**src/rtl/hrange_arb_pkg.sv**
```systemverilog
// Shared types and helpers for the hrange arbiter: FSM state encoding and
// index-width derivation.
package hrange_arb_pkg;

  typedef enum logic [1:0] {
    IDLE,
    LAUNCH,
    BUSY
  } state_e;

  localparam int unsigned DEFAULT_WIDTH = 32;

  // A single caller still needs a 1-bit index register.
  function automatic int unsigned idx_w(int unsigned num_req);
    return (num_req > 1) ? $clog2(num_req) : 1;
  endfunction

endpackage

```
**src/rtl/rr_pick.sv**
```systemverilog
// Round-robin picker: lowest requesting index at or after ptr, wrapping.
module rr_pick
  import hrange_arb_pkg::*;
#(
  parameter int unsigned NUM_REQ = 4,
  parameter int unsigned IDX_W   = idx_w(NUM_REQ)
) (
  input  logic [NUM_REQ-1:0] req,
  input  logic [IDX_W-1:0]   ptr,
  output logic               any,
  output logic [IDX_W-1:0]   idx
);

  always_comb begin
    logic [IDX_W-1:0] cand;
    any  = 1'b0;
    idx  = '0;
    cand = '0;
    for (int unsigned k = 0; k < NUM_REQ; k++) begin
      cand = IDX_W'((32'(ptr) + k) % NUM_REQ);
      if (!any && req[cand]) begin
        any = 1'b1;
        idx = cand;
      end
    end
  end

endmodule

```
**src/rtl/hrange_arbiter.sv**
```systemverilog
// Shares one hrange generator between NUM_REQ callers: latches the granted call,
// launches the generator and routes its output stream back to that caller.
module hrange_arbiter
  import hrange_arb_pkg::*;
#(
  parameter int unsigned NUM_REQ = 4,
  parameter int unsigned WIDTH   = DEFAULT_WIDTH
) (
  input  logic                     _clock,
  input  logic                     _reset,
  input  logic [NUM_REQ-1:0]       req_start,
  input  logic [NUM_REQ*WIDTH-1:0] req_base,
  input  logic [NUM_REQ*WIDTH-1:0] req_limit,
  input  logic [NUM_REQ*WIDTH-1:0] req_step,
  output logic [NUM_REQ-1:0]       req_ack,
  output logic [NUM_REQ-1:0]       req_valid,
  output logic [NUM_REQ-1:0]       req_done,
  output logic [WIDTH-1:0]         out_0,
  output logic                     callee_start,
  output logic [WIDTH-1:0]         callee_base,
  output logic [WIDTH-1:0]         callee_limit,
  output logic [WIDTH-1:0]         callee_step,
  input  logic [WIDTH-1:0]         callee_0,
  input  logic                     callee_valid,
  input  logic                     callee_ready
);

  localparam int unsigned IDX_W = idx_w(NUM_REQ);

  state_e             state_q, state_d;
  logic [IDX_W-1:0]   rr_ptr_q, rr_ptr_d;
  logic [IDX_W-1:0]   g_q, g_d;
  logic [WIDTH-1:0]   base_q, base_d, limit_q, limit_d, step_q, step_d;
  logic               start_q, start_d;
  logic [NUM_REQ-1:0] ack_q, ack_d;

  logic               pick_any;
  logic [IDX_W-1:0]   pick_idx;
  logic [NUM_REQ-1:0] g_onehot;

  logic [WIDTH-1:0] base_arr  [NUM_REQ];
  logic [WIDTH-1:0] limit_arr [NUM_REQ];
  logic [WIDTH-1:0] step_arr  [NUM_REQ];

  for (genvar i = 0; i < NUM_REQ; i++) begin : g_unpack
    assign base_arr[i]  = req_base[i*WIDTH +: WIDTH];
    assign limit_arr[i] = req_limit[i*WIDTH +: WIDTH];
    assign step_arr[i]  = req_step[i*WIDTH +: WIDTH];
  end

  rr_pick #(
    .NUM_REQ(NUM_REQ),
    .IDX_W  (IDX_W)
  ) u_rr_pick (
    .req(req_start),
    .ptr(rr_ptr_q),
    .any(pick_any),
    .idx(pick_idx)
  );

  assign g_onehot = NUM_REQ'(1) << g_q;

  always_comb begin
    state_d  = state_q;
    rr_ptr_d = rr_ptr_q;
    g_d      = g_q;
    base_d   = base_q;
    limit_d  = limit_q;
    step_d   = step_q;
    start_d  = 1'b0;
    ack_d    = '0;
    unique case (state_q)
      IDLE: begin
        if (pick_any && callee_ready) begin
          g_d     = pick_idx;
          base_d  = base_arr[pick_idx];
          limit_d = limit_arr[pick_idx];
          step_d  = step_arr[pick_idx];
          start_d = 1'b1;
          ack_d   = NUM_REQ'(1) << pick_idx;
          state_d = LAUNCH;
        end
      end
      LAUNCH: state_d = BUSY;
      BUSY: begin
        if (callee_ready) begin
          rr_ptr_d = (g_q == IDX_W'(NUM_REQ - 1)) ? '0 : g_q + 1'b1;
          state_d  = IDLE;
        end
      end
      default: state_d = IDLE;
    endcase
  end

  always_ff @(posedge _clock) begin
    if (_reset) begin
      state_q  <= IDLE;
      rr_ptr_q <= '0;
      g_q      <= '0;
      base_q   <= '0;
      limit_q  <= '0;
      step_q   <= '0;
      start_q  <= 1'b0;
      ack_q    <= '0;
    end else begin
      state_q  <= state_d;
      rr_ptr_q <= rr_ptr_d;
      g_q      <= g_d;
      base_q   <= base_d;
      limit_q  <= limit_d;
      step_q   <= step_d;
      start_q  <= start_d;
      ack_q    <= ack_d;
    end
  end

  assign callee_start = start_q;
  assign callee_base  = base_q;
  assign callee_limit = limit_q;
  assign callee_step  = step_q;
  assign req_ack      = ack_q;
  assign out_0        = callee_0;

  // Gated by reset so an aborted call never reports a word or completion.
  assign req_valid = (state_q == BUSY && callee_valid && !_reset) ? g_onehot : '0;
  assign req_done  = (state_q == BUSY && callee_ready && !_reset) ? g_onehot : '0;

endmodule

```
**config.mk**
```make
export PLATFORM = ihp-sg13g2
export DESIGN_NAME = hrange_arbiter
export DESIGN_NICKNAME = d
export VERILOG_FILES = /design/src/rtl/hrange_arb_pkg.sv /design/src/rtl/rr_pick.sv /design/src/rtl/hrange_arbiter.sv
export SDC_FILE = /design/constraint.sdc
export NUM_CORES = 1
export LEC_CHECK = 0
export BUFFER_PORTS_ARGS = -buffer_cell sg13g2_buf_1
export CAP_MARGIN = 20
export CORE_MARGIN = 20
export CORE_UTILIZATION = 50
export CTS_CLUSTER_SIZE = 7
export DETAILED_ROUTE_END_ITERATION = 16
export PLACE_DENSITY_LB_ADDON = 0.05
export SYNTH_ARGS = -nofsm -noshare
export SYNTH_HDL_FRONTEND = slang
export SYNTH_SLANG_ARGS = --single-unit
```
**constraint.sdc**
```tcl
create_clock -name _clock -period 3.7 [get_ports _clock]
set_input_delay 0.555 -clock _clock [delete_from_list [all_inputs] [get_ports _clock]]
set_output_delay 0.555 -clock _clock [all_outputs]
set_load 0.1 [all_outputs]
```
## After elaboration in Yosys (flattened, before gate mapping)

Index checks and enable logic that the tools add are counted.

| word-level totals | value |
|---|---|
| register bits after elaboration | 107 |
| bits of input ports | 424 |
| output and inout port bits | 141 |
| word-level logic and storage cells | 77 |

| operators by class | value |
|---|---|
| $add $sub $neg | 4 |
| order comparisons | 5 |
| equality and inequality tests | 5 |
| shifts and indexed selects | 2 |
| multiplexer cells | 32 |
| bitwise gates (word level) | 3 |
| reduce and logical (&&, ||, !) cells | 18 |

Operators by type and width:

| operator | number |
|---|---|
| $bmux 32 s2 | 3 |
| $mux 32 | 6 |
| $mux 2 | 7 |
| $lt 2x3->1 const B | 4 |
| $mux 1 | 9 |
| $bmux 1 s2 | 4 |
| $logic_and 1x1->1 | 8 |
| $mux 4 | 2 |
| $shl 1x2->4 const A | 2 |
| $pmux 2 s3 | 1 |
| $reduce_and 2->1 | 3 |
| $add 2x1->2 const B | 2 |
| $add 2x2->2 const B | 2 |
| $eq 2x2->1 const B | 2 |
| $logic_not 1->1 | 4 |
| $ne 2x2->1 const B | 2 |
| $ge 3x3->1 const B | 1 |
| $not 2->3 | 1 |
| $reduce_or 3->1 | 1 |
| $eq 2x1->1 const B | 1 |
| $logic_not 2->1 | 1 |
| $not 1->1 | 2 |
| $reduce_or 2->1 | 1 |

## Longest topological paths before layout

Gate-level depths: netlist (run 1).

| logic depth | value |
|---|---|
| depth after elaboration | 16 |
| gate-level depth with buffers | 13 |
| gate-level depth less buffers | 7 |

## Modules after synthesis

From an unflattened synthesis (run 1), not the netlist that was laid out.

| second synthesis, totals | value |
|---|---|
| cell total of the unflattened synthesis | 658 |
| area, all modules | 13257.8 um^2 |

By module, submodules not included:

| module | times used | cells an instance | area each (um^2) | seq. area each (um^2) |
|---|---|---|---|---|
| hrange_arbiter | 1 | 644 | 13121.7 | 5241.8 |
| rr_pick | 1 | 14 | 136.1 | 0.0 |

## Worst setup path after synthesis (run 1)

No wires, ideal clock.

| path | value |
|---|---|
| kind | input to output |
| start | input port _reset |
| end | output port req_done[0] |
| arrival | 1.731 ns |
| data required time | 3.145 ns |
| slack | 1.414 ns |
| stages | 4 |
| buffers on the path | 0 |
| cells stage by stage | inv_1 > and2_1 > nand2_1 > nor3_1 |

| on the way | value |
|---|---|
| cells in the longest elaborated chain, start to end | 3 |

RTL lines:

| what | line | source |
|---|---|---|
| from (decl) | hrange_arbiter.sv:10 | `input logic _reset,` |
| $logic_not 1->1 | hrange_arbiter.sv:126 | `assign req_done = (state_q == BUSY && callee_ready && !_reset) ? g_onehot : '0;` |
| $logic_and 1x1->1 | hrange_arbiter.sv:126 |  |
| $mux 4 | hrange_arbiter.sv:126 |  |
| to (decl) | hrange_arbiter.sv:17 | `output logic [NUM_REQ-1:0] req_done,` |

Every way passes these cells.

## Worst setup path after layout (run 1)

| path | value |
|---|---|
| start | input port req_start[0] |
| end | register limit_q[31], in the netlist callee_limit[31] |

| on the way | value |
|---|---|
| cells in the longest elaborated chain, start to end | 16 |
| elaborated cells between the ends (all ways) | 28 |
| classes of those cells | 19 x mux; 1 x bitwise; 8 x reduce/logical |

RTL lines:

| what | line | source |
|---|---|---|
| from (decl) | hrange_arbiter.sv:11 | `input logic [NUM_REQ-1:0] req_start,` |
| $bmux 1 s2 | rr_pick.sv:21 | `if (!any && req[cand]) begin` |
| $mux 1 (implied by the code) | rr_pick.sv:21 |  |
| $mux 1 | rr_pick.sv:21 |  |
| $logic_not 1->1 | rr_pick.sv:21 |  |
| $logic_and 1x1->1 | rr_pick.sv:21 |  |
| $mux 1 | rr_pick.sv:21 |  |
| $logic_not 1->1 | rr_pick.sv:21 |  |
| $logic_and 1x1->1 | rr_pick.sv:21 |  |
| $mux 1 | rr_pick.sv:21 |  |
| $logic_not 1->1 | rr_pick.sv:21 |  |
| $logic_and 1x1->1 | rr_pick.sv:21 |  |
| $mux 2 | rr_pick.sv:21 |  |
| $not 2->3 (implied by the code) | hrange_arbiter.sv:77 | `limit_d = limit_arr[pick_idx];` |
| $bmux 32 s2 | hrange_arbiter.sv:77 |  |
| $mux 32 (implied by the code) (2 in a row) | hrange_arbiter.sv:77 |  |
| to (signal assigned) | hrange_arbiter.sv:110 | `limit_q <= limit_d;` |
| to (decl) | hrange_arbiter.sv:33 | `logic [WIDTH-1:0] base_q, base_d, limit_q, limit_d, step_q, step_d;` |

Parallel ways exist; a longest one is shown, timed or not. The select of a mux whose other input is x is not followed.
A chain may end at the register's enable or synchronous reset.

==> flow_metrics.tcl, run 1 <==
set metrics [dict create \
    critical_path_arrival_ns 2.41 \
    use_metal3_pct 24.8 \
    start_kind "input port" \
    vias_per_cell 6.23 \
    ys_seq_elements 107 \
    grt_pass1_wl_mm 79.4 \
    drt_iter0_markers 800 \
    vias 11100 \
    metal4_length_mm 3.29 \
    grt_use_metal4_pct 0.873 \
    cts_hold_buffers 0 \
    nets 2204 \
    ir_worst_vdd_mv 4.18 \
    cp_common_cell "buf_1" \
    reg2reg_depth 8 \
    slowest_stage "nor4_1" \
    drc 0 \
    yosysSeqAreaShare_pct 34.4 \
    clock_tree.root_cell "buf_8" \
    hpwl_mm 48.0 \
    finalHoldViolations 0 \
    crit_family "buffers and inverters" \
    drv_fanout 1 \
    rrSetupSlack_ns 1.61 \
    violations "max-fanout violations" \
    routabilityCongestion 0.640 \
    globalRouteTotalUtil_pct 15.4 \
    synth_cell_types 26 \
    syn_inst 1121 \
    wl_metal3_mm 25.3 \
    antenna_found_initial 0 \
    core_mm2 0.0296 \
    fin_crit_ns 2.23 \
    crit_type "in -> reg" \
    worstPathCellList "buf_1 > nor2b_1 > nor4_1 > buf_1 > buf_1 > buf_1 > o21ai_1 > a221oi_1 > or3_1" \
    syn_area_mm2 0.0152 \
    grt_pass1_vias 10900 \
    worst-path-buf-inv 4 \
    cts_max_path_buffers 2 \
    tns_ns 0 \
    die-area_mm2 0.0460 \
    drv_slew 0 \
    grt_busiest_layer "Metal2" \
    crit_path_max_fanout 8 \
    drt-total-wl_mm 55.5 \
    drv_cap 0 \
    holdPathStages 2 \
    rsz0062_at_grt "no" \
    die-height_um 215 \
    n_antenna_cell 0 \
    first_pass_iters 4 \
    metal2_usage_pct 37.6 \
    layout-drive-gt1-share_pct 1.07 \
    post-route-period-util_pct 60.2 \
    grt_overflow 0 \
    numCtsBuffers 17 \
    fin_skew_ns 0.00336 \
    final_common_cell "buf_1" \
    clk_latency_ns 0.30 \
    avgSynthCellArea_um2 13.6 \
    setup_viol 0 \
    critPathMaxStageDelay_ns 0.55 \
    endpoint_kind "flop" \
    fin_area_mm2 0.0205 \
    htree_num_levels 4 \
    hp-class "reg -> reg" \
    clk_pin_slew_worst_paths_ns 0.03 \
    relSlewSlack_pct 74.3 \
    area_growth_pct 34.5 \
    die_w_um 215 \
    wl_per_cell_um 31.1 \
    clock_sinks 107 \
    placementRows 45 \
    grt_max_degree 17 \
    cp_num_cells 9 \
    worstMarginPinSlew_ns 0.645 \
    place_area_mm2 0.0197 \
    leakagePower_nw 664 \
    cts_resized 0 \
    cp.required_ns 3.88 \
    powerDensity_mw_per_mm2 173 \
    post-cts-setup-buffers 0 \
    antenna_left 0 \
    status "complete, but fails checks" \
    ioPinCount 565 \
    final_cell_mix "buf_1, o21ai_1, nand3_1" \
    drt-metal2-wl_mm 26.8 \
    yosysWarnings 1 \
    clock.fmax_mhz 449 \
    io_buffers 500 \
    tap_cells 0 \
    start_util_pct 51.4 \
    cts_tree "built" \
    total_power_mw 3.54 \
]
==> synth_stat cells (all sizes together) <==
| cell type | number | share of area (%) |
|---|---|---|
| or3 | 42 | 3.5 |
| and4 | 1 | 0.095 |
| tiehi | 1 | 0.048 |
| and2 | 45 | 2.7 |
| or2 | 2 | 0.12 |
| buf | 180 | 9.7 |
| o21ai | 194 | 12 |
| nand2b | 9 | 0.54 |
| nor3 | 2 | 0.12 |
| a21oi | 48 | 2.9 |
| nor2b | 4 | 0.24 |
| nand2 | 61 | 2.9 |
| nand4 | 2 | 0.14 |
| a21o | 56 | 4.7 |
| inv | 4 | 0.15 |
| nand3 | 193 | 11 |
| nand3b | 55 | 4.6 |
| or4 | 2 | 0.19 |
| nor4 | 1 | 0.071 |
| a221oi | 96 | 9.1 |
| dfrbpq | 107 | 34 |
| nor2 | 16 | 0.76 |
==> where the power goes <==
| part | internal, mW | switching, mW |
|---|---|---|
| Clock | 0.651 | 0.340 |
| Sequential | 1.69 | 0.0331 |
| Combinational | 0.215 | 0.610 |
==> through the flow <==
stage | cells | hold WS, ns | setup slack, ns | utilization (%)
global route | 1783 | 0.333 | 1.35 | 69.1
global placement | 1761 | 0.301 | 1.30 | 66.5
floorplan | 1227 | 0.286 | 1.41 | -
detailed placement | 1761 | 0.307 | 1.22 | 66.5
CTS | 1783 | 0.315 | 1.52 | 69.1
finish | 1783 | 0.310 | 1.47 | 69.1
==> tightest hold or removal path: cells and delay by family (launching register included) <==
| kind | cells | cell delay (ns) |
|---|---|---|
| flip-flops | 1 | 0.17 |
| AND/OR/NAND/NOR | 2 | 0.09 |
==> sequential cells by signal, indices dropped and copies added (netlist names) <==
name / flops
callee_step: 32
g_q: 2
callee_start: 1
state_q: 2
callee_base: 32
req_ack: 4
callee_limit: 32
rr_ptr_q: 2
==> cell families (layout without fill, tap and decap cells) <==
| family | count (synthesis) | in the layout | synth area share, % |
|---|---|---|---|
| simple gates | 435 | 435 | 27.4 |
| buf+inv | 184 | 740 | 9.86 |
| other cells | 1 | 107 | 0.0476 |
| compound gates | 394 | 394 | 28.2 |
| flops | 107 | 107 | 34.4 |
==> layout make-up <==
type | instances | area (um^2)
clock buffer | 17 | 749
multi-input combinational | 829 | 8480
fill | 1603 | 9160
timing repair buffer | 714 | 5180
sequential | 107 | 5240
tie | 107 | 777
inverter | 4 | 23.6
clock inverter | 5 | 27.2
==> per-layer routing <==
layer / up-vias / share of wire, %
Metal4: 8 / 5.9
Metal1: 5417 / -
Metal2: 5190 / 48
Metal5: - / 0.049
Metal3: 498 / 46
==> path summary, 6_finish.rpt <==
check	endpoint	start
min reg2reg	callee_limit[28]	callee_limit[28]
min	callee_limit[28]	callee_limit[28]
max	callee_limit[31]	req_start[0]
max reg2reg	callee_limit[31]	rr_ptr_q[0]
Note: power is estimated with default switching activity, not from simulation.
==> run 2, diff against run 1 <==
CORE_UTILIZATION = 42   (was 50)
clock period = 2 ns   (was 3.7 ns; I/O delays follow)
==> flow_metrics.tcl, run 2 (synthesized netlist as in run 1, its figures left out) <==
set metrics [dict create \
    violations "max-fanout violations" \
    grt_overflow 0 \
    cts_tree "built" \
    drv_cap 0 \
    first_pass_iters 4 \
    ioPinCount 565 \
    finalHoldViolations 0 \
    multiInputGateArea_mm2 0.00848 \
    fillers 2095 \
    cts_resized 0 \
    start_kind "flop" \
    antenna_found_initial 0 \
    final_cell_mix "buf_1, o21ai_1, nand3_1" \
    fin_skew_ns 0.00487 \
    drt_iter0_markers 796 \
    cts_max_path_buffers 2 \
    grt_max_degree 17 \
    htree_num_levels 4 \
    reg2reg_depth 8 \
    drc 0 \
    placementRows 49 \
    finalWorstSetupSlack_ns 0.316 \
    crit_path_max_fanout 4 \
    die_w_um 230 \
    hp-class "in -> reg" \
    io_buffers 500 \
    rrSetupSlack_ns 0.43 \
    tns_ns 0 \
    leakagePower_nw 973 \
    clk_latency_ns 0.30 \
    clk_pin_slew_worst_paths_ns 0.03 \
    vias 10900 \
    globalRouteTotalUtil_pct 13.4 \
    routabilityCongestion 0.659 \
    worstMarginPinSlew_ns 0.482 \
    holdPathStages 2 \
    grt_pass1_wl_mm 81.1 \
    sequential_cell_area_mm2 0.00524 \
    cts_hold_buffers 0 \
    grt_pass1_vias 11200 \
    core_mm2 0.0352 \
    layout-drive-gt1-share_pct 3.69 \
    start_util_pct 43.3 \
    nets 2239 \
    hold_slack_ns 0.211 \
    post-cts-setup-buffers 0 \
    post-route-period-util_pct 84.2 \
    tap_cells 0 \
    critical_path_arrival_ns 1.38 \
    numCtsBuffers 17 \
    crit_type "reg -> out" \
    drt-total-wl_mm 55.0 \
    preCtsSetupSlack_ns 0.203 \
    ir_worst_vdd_mv 13.9 \
    area_growth_pct 37.9 \
    final_common_cell "buf_1" \
    drv_fanout 1 \
    vias_per_cell 6.00 \
    wl_per_cell_um 30.2 \
    cp.required_ns 1.70 \
    rsz0062_at_grt "no" \
    die-area_mm2 0.0531 \
    die-height_um 230 \
    powerDensity_mw_per_mm2 312 \
    antenna_left 0 \
    clock.fmax_mhz 594 \
    status "complete, but fails checks" \
    drv_slew 0 \
    hpwl_mm 48.2 \
    endpoint_kind "primary output" \
    clock_tree.root_cell "buf_8" \
    relSlewSlack_pct 80.8 \
    fin_crit_ns 1.68 \
    n_antenna_cell 0 \
    clock_sinks 107 \
    setup_viol 0 \
]
## run 2: metrics by stage
step	area (um^2)	instances	power [mW]	utilization [%]
final	21000	1818	6.56	59.7
after global routing	21000	1818	6.80	59.7
after CTS	21000	1818	6.59	59.7
after detailed placement	20200	1796	4.75	57.5
after global placement	20200	1796	4.74	57.5
after floorplan	16000	1227	4.36	-
## run 2: final cells by class
| class | instances | share of cell area [%] |
|---|---|---|
| Multi-Input combinational cell | 829 | 40.4 |
| Timing Repair Buffer | 749 | 27.2 |
| Sequential cell | 107 | 25.0 |
| Tie cell | 107 | 3.70 |
| Clock buffer | 17 | 3.57 |
| Clock inverter | 5 | 0.130 |
| Inverter | 4 | 0.112 |
## run 2: worst max-delay path, cell delays in order, from the launching register on
cell      delay (ns)
dfrbpq_1        0.20
nor2b_1         0.14
and2_1          0.14
nand2_1         0.12
nor3_1          0.11
buf_1           0.38
## run 2: per-layer routing
metal	vias up	global-route usage (%)	wire length, um
Metal5	-	0	41
Metal4	8	0.824	2520
Metal3	381	22.5	26000
Metal2	5041	31.2	26400
Metal1	5482	-	-
## run 2: final timing paths
kind | start | endpoint
worst max register to register | rr_ptr_q[0] | callee_step[2]
worst min-delay path | _reset | state_q[1]
worst min register to register | callee_step[4] | callee_step[4]
worst max-delay path | state_q[1] | req_valid[0]
## run 2: power by group
part	internal, mW	switching [mW]
clock	1.20	0.617
combinational	0.434	1.12
sequential	3.12	0.0633
==> run 3, diff against run 2 <==
CORE_UTILIZATION = 47   (was 42)
clock period = 1.6 ns   (was 2 ns; I/O delays follow)
==> flow_metrics.tcl, run 3 (synthesized netlist as in run 1, its figures left out) <==
set metrics [dict create \
    grt_max_degree 17 \
    clk_latency_ns 0.30 \
    leakagePower_nw 712 \
    final_cell_mix "buf_1, o21ai_1, nand3_1" \
    drv_cap 0 \
    crit_type "reg -> reg" \
    tap_cells 0 \
    endpoint_kind "flop" \
    vias_per_cell 6.13 \
    nets 2267 \
    grt_pass1_wl_mm 83.3 \
    multiInputGateArea_mm2 0.00851 \
    layout-drive-gt1-share_pct 7.53 \
    total_power_mw 8.34 \
    drc 0 \
    clock_sinks 107 \
    critical_path_arrival_ns 1.66 \
    finalHoldViolations 0 \
    cts_hold_buffers 0 \
    hp-class "in -> reg" \
    violations "max-fanout violations" \
    ioPinCount 565 \
    rsz0062_at_grt "no" \
    clk_pin_slew_worst_paths_ns 0.03 \
    status "complete, but fails checks" \
    drv_slew 0 \
    antenna_left 0 \
    cp.required_ns 1.79 \
    preCtsSetupSlack_ns -0.121 \
    min-delay-start "_reset" \
    holdPathStages 2 \
    drv_fanout 1 \
    final_common_cell "buf_1" \
    first_pass_iters 4 \
    rrSetupSlack_ns 0.12 \
    ir_worst_vdd_mv 11.1 \
    relSlewSlack_pct 80.6 \
    cts_tree "built" \
    drt-total-wl_mm 57.9 \
    io_buffers 500 \
    fillers 1672 \
    core_mm2 0.0312 \
    start_kind "flop" \
    drt_iter0_markers 786 \
    htree_num_levels 4 \
    crit_path_max_fanout 8 \
    reg2reg_from "rr_ptr_q[0]" \
    area_growth_pct 42.9 \
    n_antenna_cell 0 \
    setup_viol 0 \
    vias 11300 \
    post-route-period-util_pct 92.4 \
    grt_overflow 0 \
    routabilityCongestion 0.647 \
    r2r-end "callee_base[25]" \
    hpwl_mm 50.2 \
    hold_path_end "state_q[1]" \
    powerDensity_mw_per_mm2 383 \
    globalRouteTotalUtil_pct 15.4 \
    clock.fmax_mhz 677 \
    grt_pass1_vias 11400 \
    fin_util_pct 69.7 \
    sequential_cell_area_mm2 0.00524 \
    reg2reg_depth 9 \
    die_w_um 220 \
    die-area_mm2 0.0484 \
    die-height_um 220 \
    placementRows 46 \
    wl_per_cell_um 31.4 \
    fin_crit_ns 1.48 \
    numCtsBuffers 17 \
    start_util_pct 48.8 \
    cts_max_path_buffers 2 \
    finalWorstSetupSlack_ns 0.122 \
    worstMarginPinSlew_ns 0.486 \
    clock_tree.root_cell "buf_8" \
    fin_skew_ns 0.00628 \
    tns_ns 0 \
    antenna_found_initial 0 \
]
## run 3: cell count changes in the layout (fill, tap and decap cells not counted), sizes merged
| cell | delta |
|---|---|
| buf | +28 |
## run 3: timing repair
action,4_1_cts,5_1_grt
setup buffers,0,1
endpoints found under the setup margin,2,80
cloned,0,0
pin swaps,0,2
gates resized for setup,1,5
## run 3: worst max-delay path, stage by stage, from the launching register on
cell and delay [ns]:
dfrbpq_2 0.22, nand2b_1 0.10, and4_2 0.25, buf_4 0.16, buf_8 0.08, buf_2 0.11
buf_1 0.09, o21ai_1 0.06, a221oi_1 0.17, nand3b_1 0.11
## run 3: worst max-delay path by stage
stage	start	endpoint	cells after the start
floorplan	state_q[1]	req_done[1]	4
global placement	req_start[0]	callee_step[19]	9
detailed placement	req_start[3]	callee_base[25]	10
CTS	rr_ptr_q[0]	callee_base[25]	9
global route	state_q[1]	req_done[2]	5
finish	rr_ptr_q[0]	callee_base[25]	9
## run 3: power by group
group | internal [mW] | total, mW | switching, mW
Combinational | 0.601 | 2.04 | 1.44
Clock | 1.51 | 2.32 | 0.814
Sequential | 3.90 | 3.98 | 0.0818
Total | 6.01 | 8.34 | 2.33
## run 3: final cells by class
class | count | area share, %
tie | 107 | 3.57
timing repair buffer | 777 | 29.6
inverter | 4 | 0.108
sequential | 107 | 24.1
clock inverter | 5 | 0.125
clock buffer | 17 | 3.44
multi-input combinational | 829 | 39.1
## run 3: stage by stage
stage	hold WS (ns)	instances	instance area, um^2
6_report	0.123	1846	21800
5_1_grt	0.102	1846	21800
4_1_cts	0.0921	1845	21700
3_5_place_dp	0.307	1823	20900
3_3_place_gp	0.303	1819	20900
2_1_floorplan	0.286	1227	16000
## run 3: metal layers
layer	vias up	part of all wire [%]	global-route usage (%)	wire, um
Metal1	5544	-	-	-
Metal2	5258	49	37.3	28200
Metal3	507	46	24.6	26400
Metal4	10	5.5	0.989	3190
Metal5	-	0.15	0.0504	85
